## config.mk

```make
export PLATFORM = asap7
export DESIGN_NAME = interval_timer
export DESIGN_NICKNAME = d
export VERILOG_FILES = /design/src/rtl/interval_timer_pkg.sv /design/src/rtl/interval_timer.sv
export SDC_FILE = /design/constraint.sdc
export NUM_CORES = 1
export LEC_CHECK = 0
export BUFFER_PORTS_ARGS = -buffer_cell BUFx2_ASAP7_75t_R
export CAP_MARGIN = 20
export CORE_MARGIN = 1
export CORE_UTILIZATION = 40
export CORNER = TC
export DETAILED_ROUTE_END_ITERATION = 10
export GPL_ROUTABILITY_DRIVEN = 1
export PLACE_DENSITY = 0.61
export SYNTH_ARGS = -nofsm -noshare
export SYNTH_HDL_FRONTEND = slang
export SYNTH_SLANG_ARGS = --single-unit
```

## constraint.sdc

```tcl
# times in ps, capacitances in fF
create_clock -name clk -period 410 [get_ports clk]
set_input_delay 123 -clock clk [delete_from_list [all_inputs] [get_ports clk]]
set_output_delay 123 -clock clk [all_outputs]
set_load 0.5 [all_outputs]
```

## src/rtl/interval_timer_pkg.sv

```systemverilog
// Shared types for the interval timer: FSM state encoding and mode constants.
// Pure declarations, no logic and no latency.
// Imported by the timer and by anything that needs to decode its state.
package timer_pkg;

  // Timer FSM states.
  //   IDLE : interval loaded, not yet started
  //   RUN  : counting ticks
  //   HALT : paused, count frozen
  //   DONE : one-shot interval finished
  typedef enum logic [1:0] {
    IDLE = 2'd0,
    RUN  = 2'd1,
    HALT = 2'd2,
    DONE = 2'd3
  } timer_state_e;

  // Encoding of the mode input.
  localparam logic MODE_ONESHOT  = 1'b0;
  localparam logic MODE_PERIODIC = 1'b1;

endpackage : timer_pkg

```

## src/rtl/interval_timer.sv

```systemverilog
// Programmable down-counting interval timer, fed by the prescaler's carry-out on tick.
// Latency: expire is combinational in the tick cycle; cnt/busy/irq update on the next edge.
// No backpressure: requests are single-cycle pulses with fixed priority load > stop > start.
module interval_timer
  import timer_pkg::*;
#(
  parameter int DW = 16
) (
  input  logic          clk,
  input  logic          rst,
  input  logic          tick,
  input  logic          load,
  input  logic [DW-1:0] load_val,
  input  logic          start,
  input  logic          stop,
  input  logic          mode,
  input  logic          irq_clr,
  output logic [DW-1:0] cnt,
  output logic          busy,
  output logic          expire,
  output logic          irq
);

  localparam logic [DW-1:0] CNT_ZERO = '0;
  localparam logic [DW-1:0] CNT_ONE  = DW'(1);

  timer_state_e  state_q, state_d;
  logic [DW-1:0] cnt_q, cnt_d;
  logic [DW-1:0] reload_q, reload_d;
  logic          irq_q, irq_d;
  logic          expire_d;

  // Qualified requests: a higher-priority request masks the lower ones.
  logic start_req;
  logic stop_req;
  assign stop_req  = stop & ~load;
  assign start_req = start & ~load & ~stop;

  // Next-state logic: request handling, tick counting and expiry detection.
  always_comb begin
    state_d  = state_q;
    cnt_d    = cnt_q;
    reload_d = reload_q;
    expire_d = 1'b0;

    if (load) begin
      // Load aborts any run; a same-cycle tick is dropped.
      reload_d = load_val;
      cnt_d    = load_val;
      state_d  = IDLE;
    end else begin
      unique case (state_q)
        IDLE, HALT: begin
          // A zero count can never expire, so refuse to start it.
          if (start_req && (cnt_q != CNT_ZERO)) begin
            state_d = RUN;
          end
        end

        DONE: begin
          // Restart a finished one-shot from the stored interval.
          if (start_req && (reload_q != CNT_ZERO)) begin
            cnt_d   = reload_q;
            state_d = RUN;
          end
        end

        RUN: begin
          if (stop_req) begin
            // Pause wins over a same-cycle tick; the count is frozen.
            state_d = HALT;
          end else if (tick) begin
            if (cnt_q > CNT_ONE) begin
              cnt_d = cnt_q - CNT_ONE;
            end else if (cnt_q == CNT_ONE) begin
              expire_d = 1'b1;
              if (mode == MODE_ONESHOT) begin
                cnt_d   = CNT_ZERO;
                state_d = DONE;
              end else begin
                // Reload directly so the period is exactly reload ticks.
                cnt_d = reload_q;
              end
            end
          end
        end

        default: begin
          state_d = IDLE;
        end
      endcase
    end
  end

  // Sticky interrupt: a new expiry takes precedence over a clear.
  always_comb begin
    irq_d = irq_q;
    if (expire_d) begin
      irq_d = 1'b1;
    end else if (irq_clr) begin
      irq_d = 1'b0;
    end
  end

  // State, count, reload and irq registers with asynchronous reset.
  always_ff @(posedge clk or posedge rst) begin
    if (rst) begin
      state_q  <= IDLE;
      cnt_q    <= CNT_ZERO;
      reload_q <= CNT_ZERO;
      irq_q    <= 1'b0;
    end else begin
      state_q  <= state_d;
      cnt_q    <= cnt_d;
      reload_q <= reload_d;
      irq_q    <= irq_d;
    end
  end

  assign cnt    = cnt_q;
  assign busy   = (state_q == RUN);
  assign expire = expire_d;
  assign irq    = irq_q;

endmodule : interval_timer

```

## After elaboration in Yosys (flattened, before gate mapping)

Index checks and enable logic that the tools add are counted.
Widths: inputs -> output; s select.

| operators by class | value |
|---|---|
| $lt $le $gt $ge | 1 |
| bitwise gates (word level) | 5 |
| multiplexer cells | 25 |
| reductions and logical operators | 10 |
| equality and inequality tests | 13 |
| add/subtract/negate cells | 1 |

Operator list:

| cell | count |
|---|---|
| $mux 16 | 7 |
| $pmux 16 s2 | 1 |
| $reduce_bool 16->1 | 2 |
| $eq 16x1->1 const B | 1 |
| $gt 16x1->1 const B | 1 |
| $mux 2 | 8 |
| $sub 16x1->16 const B | 1 |
| $ne 3x3->1 const B | 4 |
| $mux 1 | 8 |
| $ne 4x2->1 const B | 2 |
| $ne 4x3->1 const B | 2 |
| $pmux 2 s3 | 1 |
| $reduce_and 6->1 | 1 |
| $reduce_and 5->1 | 1 |
| $eq 2x2->1 const B | 2 |
| $ne 4x4->1 const B | 1 |
| $and 1x1->1 | 3 |
| $reduce_bool 3->1 | 1 |
| $eq 2x1->1 const B | 1 |
| $logic_and 1x1->1 | 2 |
| $logic_not 2->1 | 1 |
| $not 1->1 | 2 |
| $reduce_bool 2->1 | 1 |
| $reduce_or 2->1 | 1 |

| word-level totals | value |
|---|---|
| register bits | 35 |
| output and inout port bits | 19 |

## Logic depth before layout (Yosys ltp)

Gate-level depths: netlist of the first run.

| depth | value |
|---|---|
| depth after elaboration | 8 |
| gate-level depth with buffers | 8 |

## Least setup slack after synthesis of the first run

OpenSTA, ideal clock, no wires.

| path | value |
|---|---|
| path kind | input to output |
| start point | input load |
| end point | output expire |
| data required time | 287.0 ps |
| data arrival time | 242.8 ps |
| stages | 3 |
| setup slack | 44.2 ps |
| path through | INVx1 > AND3x1 > AND5x1 |

| on the way | value |
|---|---|
| word-level cells in the longest chain between the ends | 5 |

Ends and longest elaborated chain:

| element | line | RTL |
|---|---|---|
| start: declaration | interval_timer.sv:12 | `input logic load,` |
| $not 1->1 | interval_timer.sv:36 | `assign stop_req = stop & ~load;` |
| $and 1x1->1 | interval_timer.sv:36 |  |
| $mux 1 | interval_timer.sv:69 | `if (stop_req) begin` |
| $mux 1 | interval_timer.sv:52 | `unique case (state_q)` |
| $mux 1 * | interval_timer.sv:46 | `if (load) begin` |
| end: declaration | interval_timer.sv:20 | `output logic expire,` |

Mark *: on every way between the ends. The rest lies on a longest branch, timed or not.

## Worst setup path after layout of the first run

| path | value |
|---|---|
| start point | register cnt_q[8] (netlist: cnt[8]) |
| end point | output expire |

| on the way | value |
|---|---|
| word-level cells in the longest chain between the ends | 7 |

Ends and longest elaborated chain:

| element | line | RTL |
|---|---|---|
| start: declaration | interval_timer.sv:28 | `logic [DW-1:0] cnt_q, cnt_d;` |
| start signal: assignment | interval_timer.sv:114 | `cnt_q <= cnt_d;` |
| branches (longest 2 deep; another with $gt 16x1->1) | n/a |  |
| $mux 1 * | interval_timer.sv:73 | `if (cnt_q > CNT_ONE) begin` |
| $mux 1 * | interval_timer.sv:72 | `end else if (tick) begin` |
| $mux 1 * | interval_timer.sv:69 |  |
| $mux 1 * | interval_timer.sv:52 |  |
| $mux 1 * | interval_timer.sv:46 |  |

Every way passes the cells marked *.

==> out/metrics.csv, run 1 <==
metric,value,unit
required time worst endpoint,287,ps
half-perimeter wire length after placement,598,um
die outline height,11.1,um
Rows,33,
Setup TNS Final,0,ps
drt wl/cell,2.09,um
final worst hold slack,68.2,ps
fraction of the mapped netlist area in compound gates,0.312,
startpoint of the most critical hold path,reload_q[3]$_DFFE_PP0P_,
Initial Util,0.411,
dominant combinational cell family by area after synthesis,compound AO/OA/AOI/OAI gates,
total wirelength of the detailed-routed design,831,um
number of nets at the end of the flow,355,
CP endpoint kind,primary output,
routed via count divided by cell count,6.97,
crit share post-route,0.979,
"basic-gate share of the synthesized area counting and, or, nand and nor cells",0.200,
latest clock arrival within the worst-skew pair,54,ps
TritonCTS buffer count,5,
ratio of cells with drive above 1 in the final layout,0.319,
synth top area cells,"DFFASRHQNx1 (40%), AO21x1 (8.7%), NAND2x1 (6.4%)",
number of global-route vias before repair,2550,
leakage power of the design,26.4,nW
r2r startpoint,cnt[2]$_DFFE_PP0P_,
max-cap viol count,0,
area delta synth->final,24.9,%
maximum clock skew at final layout,6.07,ps
Post-Syn Area,33.0,sq um
number of nets with antenna violations after routing,0,
Min-Delay Path Class,reg -> reg,
status,finished clean,
number of hold violations in the final report,0,
"Max FO, Critical Path",4,
Pins Over Slew Limit,0,
maximum buffer depth of the clock tree,2,
Register Area,13.3,sq um
length of routed M3 wiring,394,um
Clock H-tree levels,2,
number of flip-flops and latches in the synthesized netlist,35,
final weighted congestion in routability-driven placement,0.542,
Max-Slew Margin vs Limit,0.645,
slew of the pin with the lowest slew margin,114,ps
fraction of the mapped netlist area in adder cells,0,
Max Freq,2490,MHz
number of warning messages in the yosys log,1,
sum of overflow across all layers after global routing,0,
Final Instance Area,41.2,sq um
clock net sink count,35,
instance count of the mapped netlist,239,
"leading cell type in the layout, fill and taps excluded",BUFx2,
Power per Cell Area,6350,nW/um^2
Placed Area,39.4,sq um
library cells used by synthesis,28,
"commonest non-fill, non-tap cells in the layout","BUFx2 (48), DFFASRHQNx1 (35), TIEHIx1 (35), AO21x1 (33), INVx1 (30)",
count of antenna diodes in the layout,0,
overall die area,123,sq um
Max IR drop VDD,0.00145,V
iteration-0 DRC count of the detailed router,76,
Global Route Usage Sum,0.0829,
startpoint type of the worst setup path,flop,
M4 WL,75,um
data arrival time at the worst-slack endpoint,278,ps
First-pass DRT Iterations,4,
Root Buffer Master,BUFx2,
fill cell total of the finished layout,465,
share of the yosys chip area belonging to registers,0.402,
clock tree from TritonCTS,built,
pin count of the biggest net entering global routing,37,
path type of the worst setup path,reg -> out,
area of the core region,80.4,sq um
final routed DRC violation total,0,
total vias in the final route,2775,
mean cell area of the mapped netlist,0.138,sq um
area of the multi-input gates,17.6,sq um
clock-pin slew reported for the worst setup and hold paths after clock tree synthesis,37,ps
horizontal die dimension,11.1,um
Synth top area share,0.402,
top-level port count,43,
wire length of the first global-routing pass,1.29,mm
post-layout util,0.513,
setup violators final,0,
setup repair after global routing missed its margin,false,
xor-xnor portion of the synthesized cell area,0.0146,
start point of the critical path,cnt[8]$_DFFE_PP0P_,
clock period minus worst slack,401,ps
number of input and output port buffers inserted,42,
cell accounting for the most synthesized area,DFFASRHQNx1,
sum of routed wire segments on M2,331,um
-- per-layer routing --
metal  vias up  global-route usage  part of all wire
M7           -                   0                 0
M6           0                   0                 0
M5           0              0.0218             0.034
M4          40              0.0214             0.090
M3         195               0.162              0.47
M2        1517               0.199              0.40
M1        1023                   -                 -
-- report_power, final --
group	internal (mW)	switching [mW]	total (mW)
logic	0.0429	0.0416	0.0845
registers	0.0984	0.0125	0.111
clock network	0.0311	0.0350	0.0661
total	0.172	0.0891	0.261
-- final cells by class --
cell class / instances / area share
inverter: 30 / 0.0318
timing repair buffer: 62 / 0.117
multi-input combinational: 162 / 0.426
clock buffer: 8 / 0.0191
sequential: 35 / 0.322
tie: 35 / 0.0372
tap: 66 / 0.0467
-- path summary, 6_finish.rpt --
path / endpoint / slack (ps) / depth (start not counted)
worst max-delay path: expire / 9 / 4
worst min-delay path: reload_q[3]$_DFFE_PP0P_ / 68 / 2
worst max register to register: cnt[12]$_DFFE_PP0P_ / 55 / 9
worst min register to register: reload_q[3]$_DFFE_PP0P_ / 68 / 2
max in group asynchronous: state_q[0]$_DFFE_PP0P_ / 273 / 3
min in group asynchronous: reload_q[4]$_DFFE_PP0P_ / 100 / 3
-- stage by stage --
step | setup slack (ps) | cells | power [mW]
2_1_floorplan | 44.2 | 273 | 0.167
3_3_place_gp | 31.1 | 381 | 0.192
3_5_place_dp | 28.2 | 381 | 0.192
4_1_cts | 0.417 | 391 | 0.257
5_1_grt | 0.255 | 398 | 0.271
6_report | 8.64 | 398 | 0.261
-- registers in the layout (all words and copies together), names as in the netlist --
name / cells
state_q: 2
irq: 1
cnt: 16
reload_q: 16
-- kinds of logic after synthesis --
logic type / Yosys count
AO/OA/AOI/OAI: 93
buffers and inverters: 41
other: 1
flip-flops: 35
AND/OR/NAND/NOR: 66
XOR/XNOR: 3
-- cell usage after synthesis (all sizes together) --
master and n:
OA21 18, NOR2 3, AND5 6, XNOR2 3, AOI211 1, AO221 9, OR3 6, AND2 4
OA211 4, AO211 1, BUF 11, AOI21 3, AO22 8, AO32 9, AND4 9, INV 30
AND3 14, TIEHI 1, NAND2 24, OAI21 6, AO21 33, AO31 1, DFFASRHQN 35
-- critical path, cell delays in order, from the launching register on --
cell,delay (ps)
DFFASRHQNx1,70
AND5x2,48
AND4x2,43
AND5x2,43
BUFx2,19
-- timing repair --
item	CTS	global route
pin swaps	1	2
resized for setup	1	1
setup buffers	2	7
setup endpoints to repair	1	1
hold buffers	0	0
cloned	0	0
hold endpoints to repair	0	0
(Power assumes the default switching activity.)
==> run 2: changes to the inputs <==
--- a/config.mk
+++ b/config.mk
@@ -7,12 +7,14 @@
 export LEC_CHECK = 0
 export BUFFER_PORTS_ARGS = -buffer_cell BUFx2_ASAP7_75t_R
 export CAP_MARGIN = 20
+export CELL_PAD_IN_SITES_DETAIL_PLACEMENT = 0
+export CELL_PAD_IN_SITES_GLOBAL_PLACEMENT = 1
 export CORE_MARGIN = 1
 export CORE_UTILIZATION = 40
 export CORNER = TC
 export DETAILED_ROUTE_END_ITERATION = 10
 export GPL_ROUTABILITY_DRIVEN = 1
-export PLACE_DENSITY = 0.61
+export PLACE_DENSITY = 0.73
 export SYNTH_ARGS = -nofsm -noshare
 export SYNTH_HDL_FRONTEND = slang
 export SYNTH_SLANG_ARGS = --single-unit
==> out/metrics.csv, run 2 (synthesis gave the netlist of run 1 again) <==
metric,value,unit
status,finished clean,
Power per Cell Area,6300,nW/um^2
Global Route Usage Sum,0.0856,
leakage power of the design,26.1,nW
maximum buffer depth of the clock tree,2,
top-level port count,43,
number of nets at the end of the flow,353,
latest clock arrival within the worst-skew pair,54,ps
Initial Util,0.411,
wire length of the first global-routing pass,1.32,mm
max-cap viol count,0,
Min-Delay Path Class,reg -> reg,
CP endpoint kind,primary output,
clock-pin slew reported for the worst setup and hold paths after clock tree synthesis,36,ps
horizontal die dimension,11.1,um
number of buffers inserted for hold repair after clock tree synthesis,0,
maximum clock skew at final layout,6.10,ps
slew of the pin with the lowest slew margin,118,ps
half-perimeter wire length after placement,604,um
required time worst endpoint,287,ps
Max-Slew Margin vs Limit,0.631,
clock period minus worst slack,402,ps
number of hold violations in the final report,0,
total vias in the final route,2806,
clock tree from TritonCTS,built,
sum of overflow across all layers after global routing,0,
number of input and output port buffers inserted,42,
number of nets with antenna violations after routing,0,
setup violators final,0,
final weighted congestion in routability-driven placement,0.534,
TritonCTS buffer count,5,
routed via count divided by cell count,7.09,
crit share post-route,0.980,
area delta synth->final,23.6,%
peak-usage layer in the global routing report,M2,
overall die area,123,sq um
total wirelength of the detailed-routed design,840,um
number of global-route vias before repair,2578,
die outline height,11.1,um
M4 layer usage reported by global route,0.0253,
fill cell total of the finished layout,485,
"leading cell type in the layout, fill and taps excluded",BUFx2,
"Max FO, Critical Path",3,
ratio of cells with drive above 1 in the final layout,0.312,
clock net sink count,35,
final worst hold slack,68.0,ps
Root Buffer Master,BUFx2,
setup repair after global routing missed its margin,false,
count of antenna diodes in the layout,0,
drt wl/cell,2.12,um
path type of the worst setup path,reg -> out,
startpoint type of the worst setup path,flop,
final routed DRC violation total,0,
Max Freq,2490,MHz
iteration-0 DRC count of the detailed router,129,
Setup TNS Final,0,ps
"commonest non-fill, non-tap cells in the layout","BUFx2 (48), DFFASRHQNx1 (35), TIEHIx1 (35), AO21x1 (33), INVx1 (30)",
pin count of the biggest net entering global routing,37,
Pins Over Slew Limit,0,
Clock H-tree levels,2,
M2 usage in global routing,0.202,
Max IR drop VDD,0.00154,V
Rows,33,
First-pass DRT Iterations,4,
M3 Usage GRT,0.165,
area of the core region,80.4,sq um
data arrival time at the worst-slack endpoint,279,ps
run 2: cell types whose count changed in the layout (fill, tap and decap cells not counted), sizes merged:
cell,before,now
BUF,70,68
run 2: power by group:
| group | internal, mW | switching, mW |
|---|---|---|
| Sequential | 0.0984 | 0.0127 |
| Clock | 0.0273 | 0.0354 |
| Combinational | 0.0418 | 0.0414 |
| Total | 0.167 | 0.0895 |
run 2: critical path: stages (launching register included):
cell         delay (ps)
DFFASRHQNx1          74
AND4x1               42
AND4x1               42
AND5x1               46
BUFx3                19
run 2: through the flow:
stage,area [sq um],worst slack (ps),utilization,power (mW),cells
after floorplan,34.5,44.2,-,0.167,273
after detailed placement,39.4,35.9,0.490,0.191,380
final,40.8,8.03,0.508,0.257,396
after CTS,40.3,3.82,0.502,0.253,391
after global placement,39.4,36.3,0.490,0.191,380
after global routing,40.8,0.342,0.508,0.266,396
run 2: timing repair:
item	in CTS	in global routing
gates resized for setup	1	1
pin swaps	0	1
setup buffers	3	5
hold endpoints to repair	0	0
setup endpoints to repair	1	1
run 2: layout make-up:
type | instances | area (sq um) | share of cell area
timing repair buffer | 60 | 4.65 | 0.114
clock buffer | 8 | 0.714 | 0.0175
tap | 66 | 1.92 | 0.0472
tie | 35 | 1.53 | 0.0375
inverter | 30 | 1.31 | 0.0322
multi-input combinational | 162 | 17.4 | 0.426
sequential | 35 | 13.3 | 0.325
run 2: final timing paths:
path,cells past startpoint,slack (ps),endpoint,startpoint
max in group asynchronous,3,274,state_q[0]$_DFFE_PP0P_,rst
min in group asynchronous,3,99,reload_q[3]$_DFFE_PP0P_,rst
hold / removal,2,68,reload_q[2]$_DFFE_PP0P_,reload_q[2]$_DFFE_PP0P_
setup reg to reg,8,54,cnt[8]$_DFFE_PP0P_,cnt[10]$_DFFE_PP0P_
hold reg to reg,2,68,reload_q[2]$_DFFE_PP0P_,reload_q[2]$_DFFE_PP0P_
setup / recovery,4,8,expire,cnt[5]$_DFFE_PP0P_
run 2: metal layers:
layer	wire length [um]	share of wire
M4	72	0.086
M3	403	0.48
M5	32	0.038
M7	0	0
M6	0	0
M2	331	0.39
==> run 3: changes to the inputs <==
==> constraint.sdc (replaced) <==
# times in ps, capacitances in fF
create_clock -name clk -period 380 [get_ports clk]
set_input_delay 114 -clock clk [delete_from_list [all_inputs] [get_ports clk]]
set_output_delay 114 -clock clk [all_outputs]
set_load 0.5 [all_outputs]
==> out/metrics.csv, run 3 (synthesis gave the netlist of run 1 again) <==
metric,value,unit
wire length of the first global-routing pass,1.29,mm
Max-Slew Margin vs Limit,0.627,
CP endpoint kind,primary output,
"commonest non-fill, non-tap cells in the layout","BUFx2 (47), DFFASRHQNx1 (35), TIEHIx1 (35), AO21x1 (33), INVx1 (30)",
leakage power of the design,26.6,nW
clock-pin slew reported for the worst setup and hold paths after clock tree synthesis,31,ps
crit-path leading delay family,simple AND/OR/NAND/NOR gates,
final worst hold slack,68.3,ps
die outline height,11.1,um
area delta synth->final,25.0,%
Power per Cell Area,6770,nW/um^2
setup repair after global routing missed its margin,true,
cell-by-cell trace of the critical path,"AND4x1, AND4x2, AND5x2, BUFx3",
fill cell total of the finished layout,474,
depth of the most critical reg-to-reg path,8,
total vias in the final route,2735,
max-cap viol count,0,
number of nets with antenna violations after routing,0,
clock net sink count,35,
slew of the pin with the lowest slew margin,119,ps
latest clock arrival within the worst-skew pair,53,ps
setup violators final,1,
Max Freq,2570,MHz
post-layout util,0.513,
clock period minus worst slack,389,ps
overall die area,123,sq um
pin count of the biggest net entering global routing,37,
number of global-route vias before repair,2644,
drt wl/cell,2.03,um
number of input and output port buffers inserted,42,
Levels on crit path,4,
Clock H-tree levels,2,
Root Buffer Master,BUFx2,
TritonCTS buffer count,5,
least setup slack across all paths after layout,-8.52,ps
"Max FO, Critical Path",5,
total power after layout,0.279,mW
final routed DRC violation total,0,
CP bufs+invs,1,
Max IR drop VDD,0.00160,V
number of standard cells in the final layout excluding fillers,398,
Min-Delay Path Class,reg -> reg,
Rows,33,
horizontal die dimension,11.1,um
Inst Count DP,384,
required time worst endpoint,266,ps
total wirelength of the detailed-routed design,807,um
Setup TNS Final,-8.52,ps
path type of the worst setup path,reg -> out,
"leading cell type in the layout, fill and taps excluded",BUFx2,
data arrival time at the worst-slack endpoint,275,ps
First-pass DRT Iterations,4,
"Max stage delay cell, worst path",DFFASRHQNx1,
crit share post-route,1.02,
iteration-0 DRC count of the detailed router,73,
area of the core region,80.4,sq um
Worst path max stage delay,79,ps
Global Route Usage Sum,0.0827,
startpoint type of the worst setup path,flop,
count of cells along the worst hold path,2,
number of nets at the end of the flow,355,
count of antenna diodes in the layout,0,
routed via count divided by cell count,6.87,
number of buffers inserted for hold repair after clock tree synthesis,0,
number of hold violations in the final report,0,
clock tree from TritonCTS,built,
maximum clock skew at final layout,5.26,ps
Initial Util,0.411,
Pins Over Slew Limit,0,
top-level port count,43,
half-perimeter wire length after placement,596,um
sum of overflow across all layers after global routing,0,
failing checks,setup timing,
ratio of cells with drive above 1 in the final layout,0.322,
status,"complete, but fails checks",
final weighted congestion in routability-driven placement,0.544,
maximum buffer depth of the clock tree,2,
## run 3: cell count changes in the layout (fill, tap and decap cells not counted), sizes merged
cell and delta:
BUF +2
## run 3: routing by layer
metal  global-route usage  wire [um]  vias up  share of wire
M5                 0.0294         36        0          0.045
M2                  0.191        317     1510           0.39
M7                      0          0        -              0
M1                      -          -     1023              -
M6                      0          0        0              0
M4                 0.0217         63       39          0.078
M3                  0.163        389      163           0.48
## run 3: power by group
| group | switching [mW] | leakage [nW] | internal (mW) |
|---|---|---|---|
| clock | 0.0358 | 0.887 | 0.0335 |
| combinational | 0.0450 | 19.4 | 0.0458 |
| sequential | 0.0128 | 6.30 | 0.106 |
## run 3: worst paths after layout
path	slack, ps	from	end
min in group asynchronous	89	rst	cnt[3]$_DFFE_PP0P_
min reg2reg	68	reload_q[2]$_DFFE_PP0P_	reload_q[2]$_DFFE_PP0P_
max in group asynchronous	250	rst	cnt[13]$_DFFE_PP0P_
min	68	reload_q[2]$_DFFE_PP0P_	reload_q[2]$_DFFE_PP0P_
max	-9	cnt[3]$_DFFE_PP0P_	expire
max reg2reg	29	cnt[3]$_DFFE_PP0P_	cnt[14]$_DFFE_PP0P_
## run 3: tightest hold or removal path: stages, from the launching register on
cell	delay [ps]
DFFASRHQNx1	60
NAND2x1	10
OA21x2	18
## run 3: final cells by class
cell class              count  area, sq um  share of cell area
repair buffers             62         4.83               0.117
tie cells                  35         1.53              0.0371
inverters                  30         1.31              0.0318
well taps                  66         1.92              0.0467
multi-input cells         162         17.6               0.426
clock buffers               8        0.787              0.0191
flip-flops and latches     35         13.3               0.322
## run 3: repair_timing
item | 4_1_cts | 5_1_grt
pin swaps | 4 | 4
setup buffers | 1 | 5
setup endpoints to repair | 1 | 1
resized for setup | 2 | 2
hold endpoints to repair | 0 | 0
## run 3: through the flow
stage	cell area, sq um	setup WS [ps]
after floorplan	34.5	32.2
after global placement	39.7	21.7
after detailed placement	39.7	20.7
after CTS	40.6	-16.8
after global routing	41.2	-17.8
final	41.2	-8.52
